$ cat config.mk
export PLATFORM = ihp-sg13g2
export DESIGN_NAME = rab_inv_range_ctrl
export DESIGN_NICKNAME = d
export VERILOG_FILES = /design/src/rtl/rab_inv_range_ctrl.sv
export SDC_FILE = /design/constraint.sdc
export NUM_CORES = 1
export LEC_CHECK = 0
export ABC_AREA = 1
export BUFFER_PORTS_ARGS = -buffer_cell sg13g2_buf_2
export CAP_MARGIN = 20
export CORE_MARGIN = 35
export CORE_UTILIZATION = 47
export DETAILED_ROUTE_END_ITERATION = 12
export PLACE_DENSITY = 0.79
export SLEW_MARGIN = 40
export SYNTH_ARGS = -nofsm -noshare
export SYNTH_HDL_FRONTEND = slang
export SYNTH_SLANG_ARGS = --single-unit
$ cat constraint.sdc
create_clock -name clk_i -period 1.4 [get_ports clk_i]
set_input_delay 0.07 -clock clk_i [delete_from_list [all_inputs] [get_ports clk_i]]
set_output_delay 0.07 -clock clk_i [all_outputs]
set_load 0.01 [all_outputs]
$ cat src/rtl/rab_inv_range_ctrl.sv
// RAB L1 invalidation responder: AXI-Lite range registers plus an overlap sweep of the slice table.
// Optional INV_HITS counter at 0x20 is enabled by defining RAB_INV_COUNT_EN.
module rab_inv_range_ctrl #(
   parameter int unsigned ADDR_WIDTH = 32,
   parameter int unsigned DATA_WIDTH = 64,
   parameter int unsigned N_SLICES   = 16,
   localparam int unsigned IDX_W     = (N_SLICES > 1) ? $clog2(N_SLICES) : 1
) (
   input  logic                    clk_i,
   input  logic                    rst_ni,
   input  logic [ADDR_WIDTH-1:0]   aw_addr_i,
   input  logic                    aw_valid_i,
   output logic                    aw_ready_o,
   input  logic [DATA_WIDTH-1:0]   w_data_i,
   input  logic [DATA_WIDTH/8-1:0] w_strb_i,
   input  logic                    w_valid_i,
   output logic                    w_ready_o,
   output logic [1:0]              b_resp_o,
   output logic                    b_valid_o,
   input  logic                    b_ready_i,
   input  logic [ADDR_WIDTH-1:0]   ar_addr_i,
   input  logic                    ar_valid_i,
   output logic                    ar_ready_o,
   output logic [DATA_WIDTH-1:0]   r_data_o,
   output logic [1:0]              r_resp_o,
   output logic                    r_valid_o,
   input  logic                    r_ready_i,
   output logic                    slice_req_o,
   output logic [IDX_W-1:0]        slice_idx_o,
   input  logic [ADDR_WIDTH-1:0]   slice_first_i,
   input  logic [ADDR_WIDTH-1:0]   slice_last_i,
   input  logic                    slice_en_i,
   output logic                    slice_clr_o,
   output logic [IDX_W-1:0]        slice_clr_idx_o,
   output logic                    busy_o
);

   localparam logic [1:0] StIdle  = 2'd0;
   localparam logic [1:0] StSweep = 2'd1;
   localparam logic [1:0] StResp  = 2'd2;
   localparam logic [1:0] StRdata = 2'd3;

   localparam logic [1:0] RespOkay   = 2'b00;
   localparam logic [1:0] RespSlverr = 2'b10;

   localparam logic [IDX_W-1:0] LastIdx = IDX_W'(N_SLICES - 1);

   logic [1:0]            state_q;
   logic [ADDR_WIDTH-1:0] min_q, max_q;
   logic                  req_q, cmp_q;
   logic [IDX_W-1:0]      idx_q, cmp_idx_q;
   logic                  b_valid_q, r_valid_q;
   logic [1:0]            b_resp_q, r_resp_q;
   logic [DATA_WIDTH-1:0] r_data_q;
`ifdef RAB_INV_COUNT_EN
   logic [15:0]           hits_q;
`endif

   logic                  idle, wr_fire, rd_fire, hit, rd_err;
   logic [7:0]            wa, ra;
   logic [ADDR_WIDTH-1:0] wr_min_new, wr_max_new;
   logic [DATA_WIDTH-1:0] rd_data;

   function automatic logic [ADDR_WIDTH-1:0] merge_bytes(input logic [ADDR_WIDTH-1:0]   old,
                                                         input logic [ADDR_WIDTH-1:0]   data,
                                                         input logic [ADDR_WIDTH/8-1:0] strb);
      logic [ADDR_WIDTH-1:0] res;
      res = old;
      for (int unsigned i = 0; i < ADDR_WIDTH / 8; i++) begin
         if (strb[i]) res[8*i +: 8] = data[8*i +: 8];
      end
      return res;
   endfunction

   // Writes take priority: a read is only accepted when neither write channel is valid.
   assign idle       = rst_ni && (state_q == StIdle);
   assign wr_fire    = idle && aw_valid_i && w_valid_i;
   assign ar_ready_o = idle && !aw_valid_i && !w_valid_i;
   assign rd_fire    = ar_ready_o && ar_valid_i;
   assign aw_ready_o = wr_fire;
   assign w_ready_o  = wr_fire;

   assign wa         = aw_addr_i[7:0];
   assign ra         = ar_addr_i[7:0];
   assign wr_min_new = merge_bytes(min_q, w_data_i[ADDR_WIDTH-1:0], w_strb_i[ADDR_WIDTH/8-1:0]);
   assign wr_max_new = merge_bytes(max_q, w_data_i[ADDR_WIDTH-1:0], w_strb_i[ADDR_WIDTH/8-1:0]);

   // Slice data arrives one cycle after its request, so the clear is qualified by cmp_q.
   assign hit = cmp_q && slice_en_i && (slice_first_i <= max_q) && (slice_last_i >= min_q);

   assign slice_clr_o     = hit;
   assign slice_clr_idx_o = cmp_idx_q;
   assign slice_req_o     = req_q;
   assign slice_idx_o     = idx_q;
   assign busy_o          = (state_q == StSweep);
   assign b_valid_o       = b_valid_q;
   assign b_resp_o        = b_resp_q;
   assign r_valid_o       = r_valid_q;
   assign r_resp_o        = r_resp_q;
   assign r_data_o        = r_data_q;

   always_comb begin
      rd_data = '0;
      rd_err  = 1'b0;
      case (ra)
         8'h10:   rd_data[ADDR_WIDTH-1:0] = min_q;
         8'h18:   rd_data[ADDR_WIDTH-1:0] = max_q;
`ifdef RAB_INV_COUNT_EN
         8'h20:   rd_data[15:0] = hits_q;
`endif
         default: rd_err = 1'b1;
      endcase
   end

   always_ff @(posedge clk_i) begin
      if (!rst_ni) begin
         state_q   <= StIdle;
         min_q     <= '0;
         max_q     <= '0;
         req_q     <= 1'b0;
         cmp_q     <= 1'b0;
         idx_q     <= '0;
         cmp_idx_q <= '0;
         b_valid_q <= 1'b0;
         b_resp_q  <= RespOkay;
         r_valid_q <= 1'b0;
         r_resp_q  <= RespOkay;
         r_data_q  <= '0;
`ifdef RAB_INV_COUNT_EN
         hits_q    <= '0;
`endif
      end else begin
         unique case (state_q)
            StIdle: begin
               if (wr_fire) begin
                  state_q   <= StResp;
                  b_valid_q <= 1'b1;
                  b_resp_q  <= RespSlverr;
                  case (wa)
                     8'h10: begin
                        min_q    <= wr_min_new;
                        b_resp_q <= RespOkay;
                     end
                     8'h18: begin
                        max_q <= wr_max_new;
                        if (wr_max_new >= min_q) begin
                           state_q   <= StSweep;
                           b_valid_q <= 1'b0;
                           req_q     <= 1'b1;
                           idx_q     <= '0;
                           cmp_q     <= 1'b0;
`ifdef RAB_INV_COUNT_EN
                           hits_q    <= '0;
`endif
                        end
                     end
                     default: ;
                  endcase
               end else if (rd_fire) begin
                  state_q   <= StRdata;
                  r_valid_q <= 1'b1;
                  r_data_q  <= rd_data;
                  r_resp_q  <= rd_err ? RespSlverr : RespOkay;
               end
            end
            StSweep: begin
               cmp_q     <= req_q;
               cmp_idx_q <= idx_q;
               if (req_q) begin
                  if (idx_q == LastIdx) req_q <= 1'b0;
                  else                  idx_q <= idx_q + 1'b1;
               end
`ifdef RAB_INV_COUNT_EN
               if (hit && (hits_q != 16'hFFFF)) hits_q <= hits_q + 16'd1;
`endif
               if (cmp_q && (cmp_idx_q == LastIdx)) begin
                  state_q   <= StResp;
                  cmp_q     <= 1'b0;
                  b_valid_q <= 1'b1;
                  b_resp_q  <= RespOkay;
               end
            end
            StResp: begin
               if (b_ready_i) begin
                  b_valid_q <= 1'b0;
                  state_q   <= StIdle;
               end
            end
            StRdata: begin
               if (r_ready_i) begin
                  r_valid_q <= 1'b0;
                  state_q   <= StIdle;
               end
            end
            default: state_q <= StIdle;
         endcase
      end
   end

   logic unused_bits;
   assign unused_bits = ^{aw_addr_i[ADDR_WIDTH-1:8], ar_addr_i[ADDR_WIDTH-1:8],
                          w_data_i[DATA_WIDTH-1:ADDR_WIDTH], w_strb_i[DATA_WIDTH/8-1:ADDR_WIDTH/8]};

endmodule

# [After elaboration in Yosys (flattened, before gate mapping)]
# Cells that the tools add are included.
[word_totals] regBits=114 in_bits=208 out_inout_bits=84 elab_cells=114
[classes] addsub=1 magnitude_cmp=3 n_eq_ne=20 muxes=45 bitwise=1 reduce_logical=29
[op_table] cell="greater-or-equal comparator 32 bit" n=2
[op_table] cell="case mux 32 bit (2 select lines)" n=1
[op_table] cell="== test 8 x 5 -> 1 bit, second input constant" n=4
[op_table] cell="less-or-equal comparator 32 bit" n=1
[op_table] cell="two-way mux 8 bit" n=4
[op_table] cell="AND reduction 4 bit" n=8
[op_table] cell="two-way mux 2 bit" n=11
[op_table] cell="two-way mux 4 bit" n=5
[op_table] cell="two-way mux 1 bit" n=17
[op_table] cell="inequality test 2 bit, second input constant" n=6
[op_table] cell="logical AND 1 bit" n=10
[op_table] cell="AND reduction 3 bit" n=3
[op_table] cell="== test 4 bit, second input constant" n=2
[op_table] cell="inequality test 2 x 1 -> 1 bit, second input constant" n=4
[op_table] cell="case mux 2 bit (4 select lines)" n=1
[op_table] cell="case mux 4 bit (2 select lines)" n=1
[op_table] cell="case mux 1 bit (2 select lines)" n=3
[op_table] cell="AND reduction 6 bit" n=1
[op_table] cell="adder 4 x 1 -> 4 bit, second input constant" n=1
[op_table] cell="== test 2 bit, second input constant" n=2
[op_table] cell="case mux 2 bit (2 select lines)" n=1
[op_table] cell="nonzero test 2 bit" n=2
[op_table] cell="inequality test 3 bit, second input constant" n=1
[op_table] cell="case mux 1 bit (3 select lines)" n=1
[op_table] cell="other kinds (6)" n=7

# [Longest topological paths before layout]
# Gate-level depths: netlist of run 1.
[logic_depth] depth_word=8 ltp_mapped=26

# [Worst setup path after synthesis of run 1]
# No wires, ideal clock.
[synth_timing] path_kind="register -> register" start="reg max_q[11]" end="reg idx_q[0], in the netlist slice_idx_o[0]" setup_time_ns=0.119 arrival_time_ns=1.431 t_required_ns=1.281 slack_ns=-0.150 path_stages_with_launch=21 cell_sequence="dfrbpq_1 inv_1 o21ai_1 nand2b_1 o21ai_1 nor3_2 and3_1 nand2_2 nand2_2 nand2_2 nand2_2 nand2_2 nand2_2 nand2_2 nand2_2 nand2_2 nand2_2 nand3_1 buf_4 nand2_2 nor2b_2"
[synth_between] elab_chain_cells=4
[synth_rtl] element="start, declared" line_no="49" text="logic [ADDR_WIDTH-1:0] min_q, max_q;"
[synth_rtl] element="start signal, assigned" line_no="145" text="max_q <= wr_max_new;"
[synth_rtl] element="two-way mux 8 bit" line_no="70" text="if (strb[i]) res[8*i +: 8] = data[8*i +: 8];"
[synth_rtl] element="greater-or-equal comparator 32 bit" line_no="146" text="if (wr_max_new >= min_q) begin"
[synth_rtl] element="inequality test 2 x 1 -> 1 bit (no line)"
[synth_rtl] element="AND reduction 6 bit (no line)"
[synth_rtl] element="end signal, assigned" line_no="171" text="else idx_q <= idx_q + 1'b1;"
[synth_rtl] element="end, declared" line_no="51" text="logic [IDX_W-1:0] idx_q, cmp_idx_q;"
# No other way between the ends.
# A chain may end at the register's enable or synchronous reset.

# [Worst setup path after layout of run 1]
[layout_timing] start="reg max_q[31]" end="out slice_clr_o"
[layout_between] elab_chain_cells=3
[layout_rtl] element="less-or-equal comparator 32 bit" line_no="89" text="assign hit = cmp_q && slice_en_i && (slice_first_i <= max_q) && (slice_last_i >= min_q);"
[layout_rtl] element="logical AND 1 bit (2 in series)" line_no="89"
[layout_rtl] element="end, declared" line_no="33" text="output logic slice_clr_o,"
# No other way between the ends.

==> results of run 1 <==
==> worst max-delay path: stages, from the launching register on <==
cell and delay, ps:
dfrbpq_1 180, buf_2 90, nand2_2 40, o21ai_1 50, or4_1 240, nor3_2 120
nand3_1 100, buf_4 110, nor4_2 160, nand4_1 160, nand2_2 80, nand3_1 90
a21oi_1 70, buf_2 100
==> per-layer routing <==
| metal | global-route usage | vias up |
|---|---|---|
| Metal5 | 0 | - |
| Metal4 | 0.00186 | 0 |
| Metal3 | 0.140 | 326 |
| Metal2 | 0.232 | 3872 |
| Metal1 | - | 4623 |
==> synth_stat cells, drive strengths merged <==
cell    instances  area (um2)
a21o            5        63.5
a21oi         132        1220
a221oi          5        72.6
a22oi          73         792
and2            3        27.2
and3            3        38.1
buf            93         800
dfrbpq        112        5490
inv           170         931
nand2         116         904
nand2b         24         218
nand3          23         209
nand3b          4        50.8
nand4           7        76.2
nor2           57         425
nor2b          11         107
nor3           20         196
nor4           12         174
o21ai         161        1460
or4             2        29.0
tiehi           1        7.26
tielo           1        7.26
xnor2           3        43.5
==> per-stage QoR <==
step                instance area (um2)  hold slack (ps)  worst slack (ps)   util  instances
floorplan                         14400              156              -111      -       1182
global placement                  17600              239              -397  0.646       1574
detailed placement                17600              239              -413  0.646       1574
CTS                               19000             17.6              -528  0.698       1640
global route                      19300             4.46              -762  0.706       1653
finish                            19300             35.6              -561  0.706       1653
==> final cells by class <==
cell class	instances	area [um2]
fill	1385	8040
multi-input combinational	661	6210
sequential	112	5500
timing repair buffer	532	4690
tie	146	1060
inverter	170	956
clock buffer	32	858
==> how the worst min path moves through the flow <==
stage | from | end | slack (ps) | cells past startpoint
3_5_place_dp | r_ready_i | r_valid_o$_SDFFE_PN0P_ | 240 | 2
2_1_floorplan | r_ready_i | r_valid_o$_SDFFE_PN0P_ | 160 | 1
4_1_cts | w_data_i[21] | min_q[21]$_SDFFE_PN0P_ | 20 | 4
5_1_grt | w_data_i[26] | min_q[26]$_SDFFE_PN0P_ | 4 | 4
3_3_place_gp | r_ready_i | r_valid_o$_SDFFE_PN0P_ | 240 | 2
6_report | w_data_i[26] | min_q[26]$_SDFFE_PN0P_ | 40 | 4
==> power by group <==
part | internal, uW | switching [uW] | total (uW)
registers | 4590 | 80.4 | 4670
logic | 626 | 798 | 1420
clock network | 1830 | 979 | 2810
==> flip-flops by register name, summed over array words and instances (netlist names) <==
register,flops
slice_req_o,1
slice_clr_idx_o,4
max_q,32
r_resp_o,1
state_q,2
b_valid_o,1
slice_idx_o,4
b_resp_o,1
cmp_q,1
r_data_o,32
min_q,32
r_valid_o,1
==> timing repair <==
action	4_1_cts	5_1_grt
setup endpoints to repair	10	88
setup buffers	10	16
gates resized for setup	17	26
hold buffers	25	0
hold endpoints to repair	25	0
pin swaps	10	21
==> logic make-up (layout without fill, tap and decap cells) <==
logic type / Yosys count / after routing
AND/OR/NAND/NOR: 282 / 282
buffers and inverters: 263 / 734
flip-flops: 112 / 112
XOR/XNOR: 3 / 3
other: 2 / 146
AO/OA/AOI/OAI: 376 / 376
==> metrics.md, run 1 <==
| Metric | Value |
|---|---|
| Setup_tns | `-2860 ps` |
| Most frequent cells in the layout | `buf_1 (306), buf_2 (198), o21ai_1 (161)` |
| Yosys Warn Count | `1` |
| Max-fanout violation count | `1` |
| Post-Synthesis Cells | `around 1.0k` |
| Final setup violation count | `10` |
| Outcome | `complete, but fails checks` |
| Largest net degree at the start of global routing | `17` |
| Leakage | `0.615 uW` |
| Wl on Metal2 | `~21,000 um` |
| Startpoint types | `register` |
| Final period util | `1.40` |
| TritonRoute pass-1 iters | `4` |
| Violated checks | `max-fanout violations, negative setup slack` |
| Tot Pwr | `8910 uW` |
| Initial antenna violation count | `0` |
| DRT antenna net count | `0` |
| Xor/xnor cell area share of the yosys netlist | `0.00327` |
| Worst EP required | `between 1000 and 1500 ps` |
| Gpl congestion | `between 0.5 and 0.6` |
| Compound-Gate Fraction of Synth Area | `0.271` |
| Vias in the first global route | `~8.6k` |
| Num CTS Buffers | `17` |
| Cells on worst reg2reg path | `18` |
| Slew margin rel. | `0.884` |
| DP Wirelength | `around 34,000 um` |
| Die H | `238 um` |
| Clock latency on the worst-skew pair | `between 300 and 400 ps` |
| Core Region | `~0.027 mm2` |
| Beginning of the critical path | `max_q[31]$_SDFFE_PN0P_` |
| Layout cell share with drive strength beyond 1 | `0.183` |
| CP endpoint | `slice_clr_o` |
| H-tree Lvls | `4` |
| Cell Area, Synth | `0.0133 mm2` |
| Reg-to-reg slack, setup | `-330 ps` |
| Unique masters post-synth | `33` |
| Hold/Removal Path Class | `input pin to register` |
| GR Overflow Total | `0` |
| Final Hold Violating Endpoints | `0` |
| Final WS setup | `-561 ps` |
| Metal4 routed WL | `1890 um` |
| All-Layer GR Usage | `0.0909` |
| Via/cell ratio | `5.34` |
| Worst-path clk slew | `around 30 ps` |
| Reg2reg start | `max_q[31]$_SDFFE_PN0P_` |
| Slew Limit Fails | `0` |
| Mux cell area share after synthesis | `0` |
| Register area share after synthesis | `0.411` |
| Layout area overhead | `44.5%` |
| Routed wire length | `40,300 um` |
| Seq cells post-synth | `around 110` |
| Vias | `between 8k and 9k` |
| Clk sinks | `112` |
| Period minus WS final | `1960 ps` |
| Root buffer cell | `buf_8` |
| Maximum capacitance violations | `0` |
| Worst Tran Pin Value | `290 ps` |
| Syn avg cell area | `12.9 um2` |
| Max clock buf depth | `2` |
| Die Width | `238 um` |
| Worst setup EP type | `output port` |
| Simple-Gate Fraction of Synth Area | `0.184` |
| Buffers added on ports | `173` |
| Wire per inst | `24.4 um` |
| Metal3 Wirelength | `17,000 um` |
| Ports | `292` |
| RSZ-0062 raised after global routing | `yes` |
| CTS tree | `built` |
| # rows | `43` |
| Largest family of logic cells by synthesized area | `compound AO/OA/AOI/OAI gates` |
| First-pass GRT wire length | `a little under 60,000 um` |
| R2r endpoint | `slice_idx_o[2]$_SDFFE_PN0P_` |
| DRC | `0` |
| PD cells | `roughly 460 mW/mm2` |
| Die area | `0.0569 mm2` |
| Highest routed metal layer | `Metal4` |
| Crit path max fanout | `3` |
| ANT cells | `0` |
| Tapcells | `0` |
| Commonest non-fill, non-tap cell in the layout | `buf_1` |
| Clk_skew | `5.88 ps` |
| Starting Density | `0.489` |
| Peak supply drop | `0.0226 V` |
| Final net count | `1,848` |
| WP data arrival | `1890 ps` |
| Starting DRT DRC Count | `458` |
| FMAX | `510 MHz` |
| Crit Path Category | `register to output port` |
No activity file was read; power rests on OpenSTA's default activity.
==> run 2, diff against run 1 <==
--- a/config.mk
+++ b/config.mk
@@ -9,10 +9,11 @@
 export BUFFER_PORTS_ARGS = -buffer_cell sg13g2_buf_2
 export CAP_MARGIN = 20
 export CORE_MARGIN = 35
-export CORE_UTILIZATION = 47
+export CORE_UTILIZATION = 40
 export DETAILED_ROUTE_END_ITERATION = 12
-export PLACE_DENSITY = 0.79
+export PLACE_DENSITY = 0.68
 export SLEW_MARGIN = 40
 export SYNTH_ARGS = -nofsm -noshare
 export SYNTH_HDL_FRONTEND = slang
 export SYNTH_SLANG_ARGS = --single-unit
+export TNS_END_PERCENT = 50
==> run 2 against run 1 <==
The flow still finishes with violations (max-fanout violations, negative setup slack). Critical path type unchanged. Sequential share of layout area fell by 0.47 points. Power increased by 0.30%. Via count decreased by 1.4%.
==> metrics.md, run 2 (same netlist as run 1, synthesis figures left out) <==
| Metric | Value |
|---|---|
| DRT antenna net count | `0 (unchanged)` |
| H-tree Lvls | `4 (unchanged)` |
| Crit path max fanout | `3 (unchanged)` |
| Clock latency on the worst-skew pair | `300 ps (about the same)` |
| Part of the power in registers | `0.523 (about the same)` |
| Slew margin rel. | `0.888 (+0.00413)` |
| Max clock buf depth | `2 (unchanged)` |
| Period minus WS final | `1930 ps (-33.9 ps)` |
| Worst Tran Pin Value | `280 ps (-10.4 ps)` |
| Peak supply drop | `0.0184 V (-19%)` |
| Combinational share of power | `0.163 (+0.003)` |
| Multi-input logic area | `0.00620 mm2 (-0.12%)` |
| Worst setup EP type | `output port` |
| Setup_tns | `-3500 ps (-643 ps)` |
| Wl on Metal2 | `21,500 um (about the same)` |
| Commonest non-fill, non-tap cell in the layout | `buf_1` |
| Starting Density | `0.412 (-0.0769)` |
| PD cells | `457 mW/mm2 (-1.3%)` |
| Crit Path Category | `register to output port` |
| Final period util | `1.38 (-0.0242)` |
| Die area | `0.0638 mm2 (+12%)` |
| Via/cell ratio | `5.25 (-1.7%)` |
| Ports | `292 (unchanged)` |
| Hold/Removal Path Class | `input pin to register` |
| Clk_skew | `3.54 ps (-2.34 ps)` |
| Initial antenna violation count | `0 (unchanged)` |
| Tapcells | `0 (unchanged)` |
| Psw | `1860 uW (-0.10%)` |
| RSZ-0062 raised after global routing | `yes` |
| Starting DRT DRC Count | `418 (-8.7%)` |
| Post-Place Cells | `1,569 (-0.32%)` |
| FMAX | `519 MHz (+1.8%)` |
| Filler instances | `1,834 (+32%)` |
| Most frequent cells in the layout | `buf_1 (292), buf_2 (192), inv_1 (161), o21ai_1 (161), a21oi_1 (127)` |
| Beginning of the critical path | `max_q[31]$_SDFFE_PN0P_` |
| Root buffer cell | `buf_8` |
| Worst-path clk slew | `30 ps (about the same)` |
| # rows | `47 (+9.3%)` |
| Worst EP required | `1330 ps (about the same)` |
| Reg2reg start | `max_q[31]$_SDFFE_PN0P_` |
| Worst hold slack | `56.6 ps (+21.0 ps)` |
| Violated checks | `max-fanout violations, negative setup slack` |
| Vias | `8,696 (-1.4%)` |
| Core Region | `0.0324 mm2 (+19%)` |
| Final net count | `1,852 (+0.22%)` |
| DP Wirelength | `33,900 um (+1.0%)` |
| Vias in the first global route | `8,659 (+0.64%)` |
| TritonRoute pass-1 iters | `4 (unchanged)` |
| ANT cells | `0 (unchanged)` |
| Final Hold Violating Endpoints | `0 (unchanged)` |
| Sw Ratio | `0.208 (-0.000842)` |
| WP data arrival | `1860 ps (-30 ps)` |
| Final setup violation count | `11 (+1)` |
| Routed wire length | `40,900 um (+1.5%)` |
| All-Layer GR Usage | `0.0824 (-0.00850)` |
| Highest routed metal layer | `Metal5` |
| GR Overflow Total | `0 (unchanged)` |
| Layout area overhead | `46.8%` |
| Metal4 routed WL | `1560 um (-17%)` |
| Buffers added on ports | `173 (unchanged)` |
| Slew Limit Fails | `0 (unchanged)` |
| Max-fanout violation count | `1 (unchanged)` |
| Outcome | `complete, but fails checks` |
| Gpl congestion | `0.566 (about the same)` |
| Die Width | `253 um (+5.9%)` |
| Maximum capacitance violations | `0 (unchanged)` |
| Hold Startpoint | `w_data_i[29]` |
| Reg area | `0.00549 mm2 (about the same)` |
| Clk sinks | `112 (unchanged)` |
| Clock group share of total power | `0.314 (-0.002)` |
| CTS tree | `built` |
| Layout cell share with drive strength beyond 1 | `0.189 (+0.00559)` |
| DRC | `0 (unchanged)` |
| Die H | `253 um (+5.9%)` |
| Wire per inst | `24.7 um (+1.3%)` |
| Leakage | `0.911 uW (+48%)` |
| Final WS setup | `-527 ps (+33.9 ps)` |
| Non-Filler Instances | `1,657 (+0.24%)` |
| Num CTS Buffers | `17 (unchanged)` |
| Startpoint types | `register` |
| Largest net degree at the start of global routing | `17 (unchanged)` |
| Cell internal pwr | `7080 uW (+0.40%)` |
| Metal3 Wirelength | `17,900 um (+5.4%)` |
| First-pass GRT wire length | `60,800 um (+2.1%)` |
-- run 2: cell count changes in the layout (fill, tap and decap cells not counted), moves of 4 or more --
cell / before / now
buf_2: 198 / 192
dlygate4sd3_1: 25 / 29
buf_8: 13 / 27
buf_4: 6 / 12
buf_1: 306 / 292
-- run 2: worst paths after layout --
check	cells past startpoint	slack, ps	end
min	4	60	min_q[29]$_SDFFE_PN0P_
min reg2reg	2	310	b_resp_o[1]$_SDFFE_PN0P_
max reg2reg	21	-350	max_q[31]$_SDFFE_PN0P_
max	13	-530	slice_clr_o
-- run 2: per-stage QoR --
stage               total power [uW]   util  area [um2]  setup slack, ps
floorplan                       5440      -       14400             -111
global placement                6000  0.547       17700             -464
detailed placement              6030  0.547       17700             -513
CTS                             8940  0.594       19300             -569
global route                    9300  0.604       19600             -701
finish                          8940  0.604       19600             -527
-- run 2: what timing repair did --
item	CTS	global route
endpoints found under the setup margin	13	94
pin swaps	14	11
setup buffers	22	6
resized for setup	22	39
hold endpoints to repair	24	5
hold buffers	24	5
-- run 2: metal layers --
metal,GRT usage,vias to the layer above
Metal1,-,4633
Metal3,0.133,249
Metal4,0.00178,2
Metal5,0,-
Metal2,0.201,3812
-- run 2: cell type report --
cell class / count / share of cell area
multi-input combinational: 661 / 0.317
inverter: 170 / 0.0486
sequential: 112 / 0.281
tie: 146 / 0.0541
timing repair buffer: 536 / 0.256
clock buffer: 32 / 0.0438
-- run 2: power by group through the flow --
stage	logic, uW	registers (uW)	clock network [uW]
5_1_grt	1620	4700	2980
3_5_place_dp	1310	4720	0
2_1_floorplan	706	4730	0
3_3_place_gp	1280	4720	0
4_1_cts	1400	4680	2860
6_report	1460	4680	2800
-- run 2: critical path: stages, from the launching register on --
cell and delay, ps:
dfrbpq_1 180, buf_1 90, nand2_1 60, o21ai_1 60
or4_1 200, nor3_2 120, nand3_1 110, buf_4 100
nor4_2 130, nand4_1 150, nand2_2 90, nand3_1 80
a21oi_1 80, buf_2 100
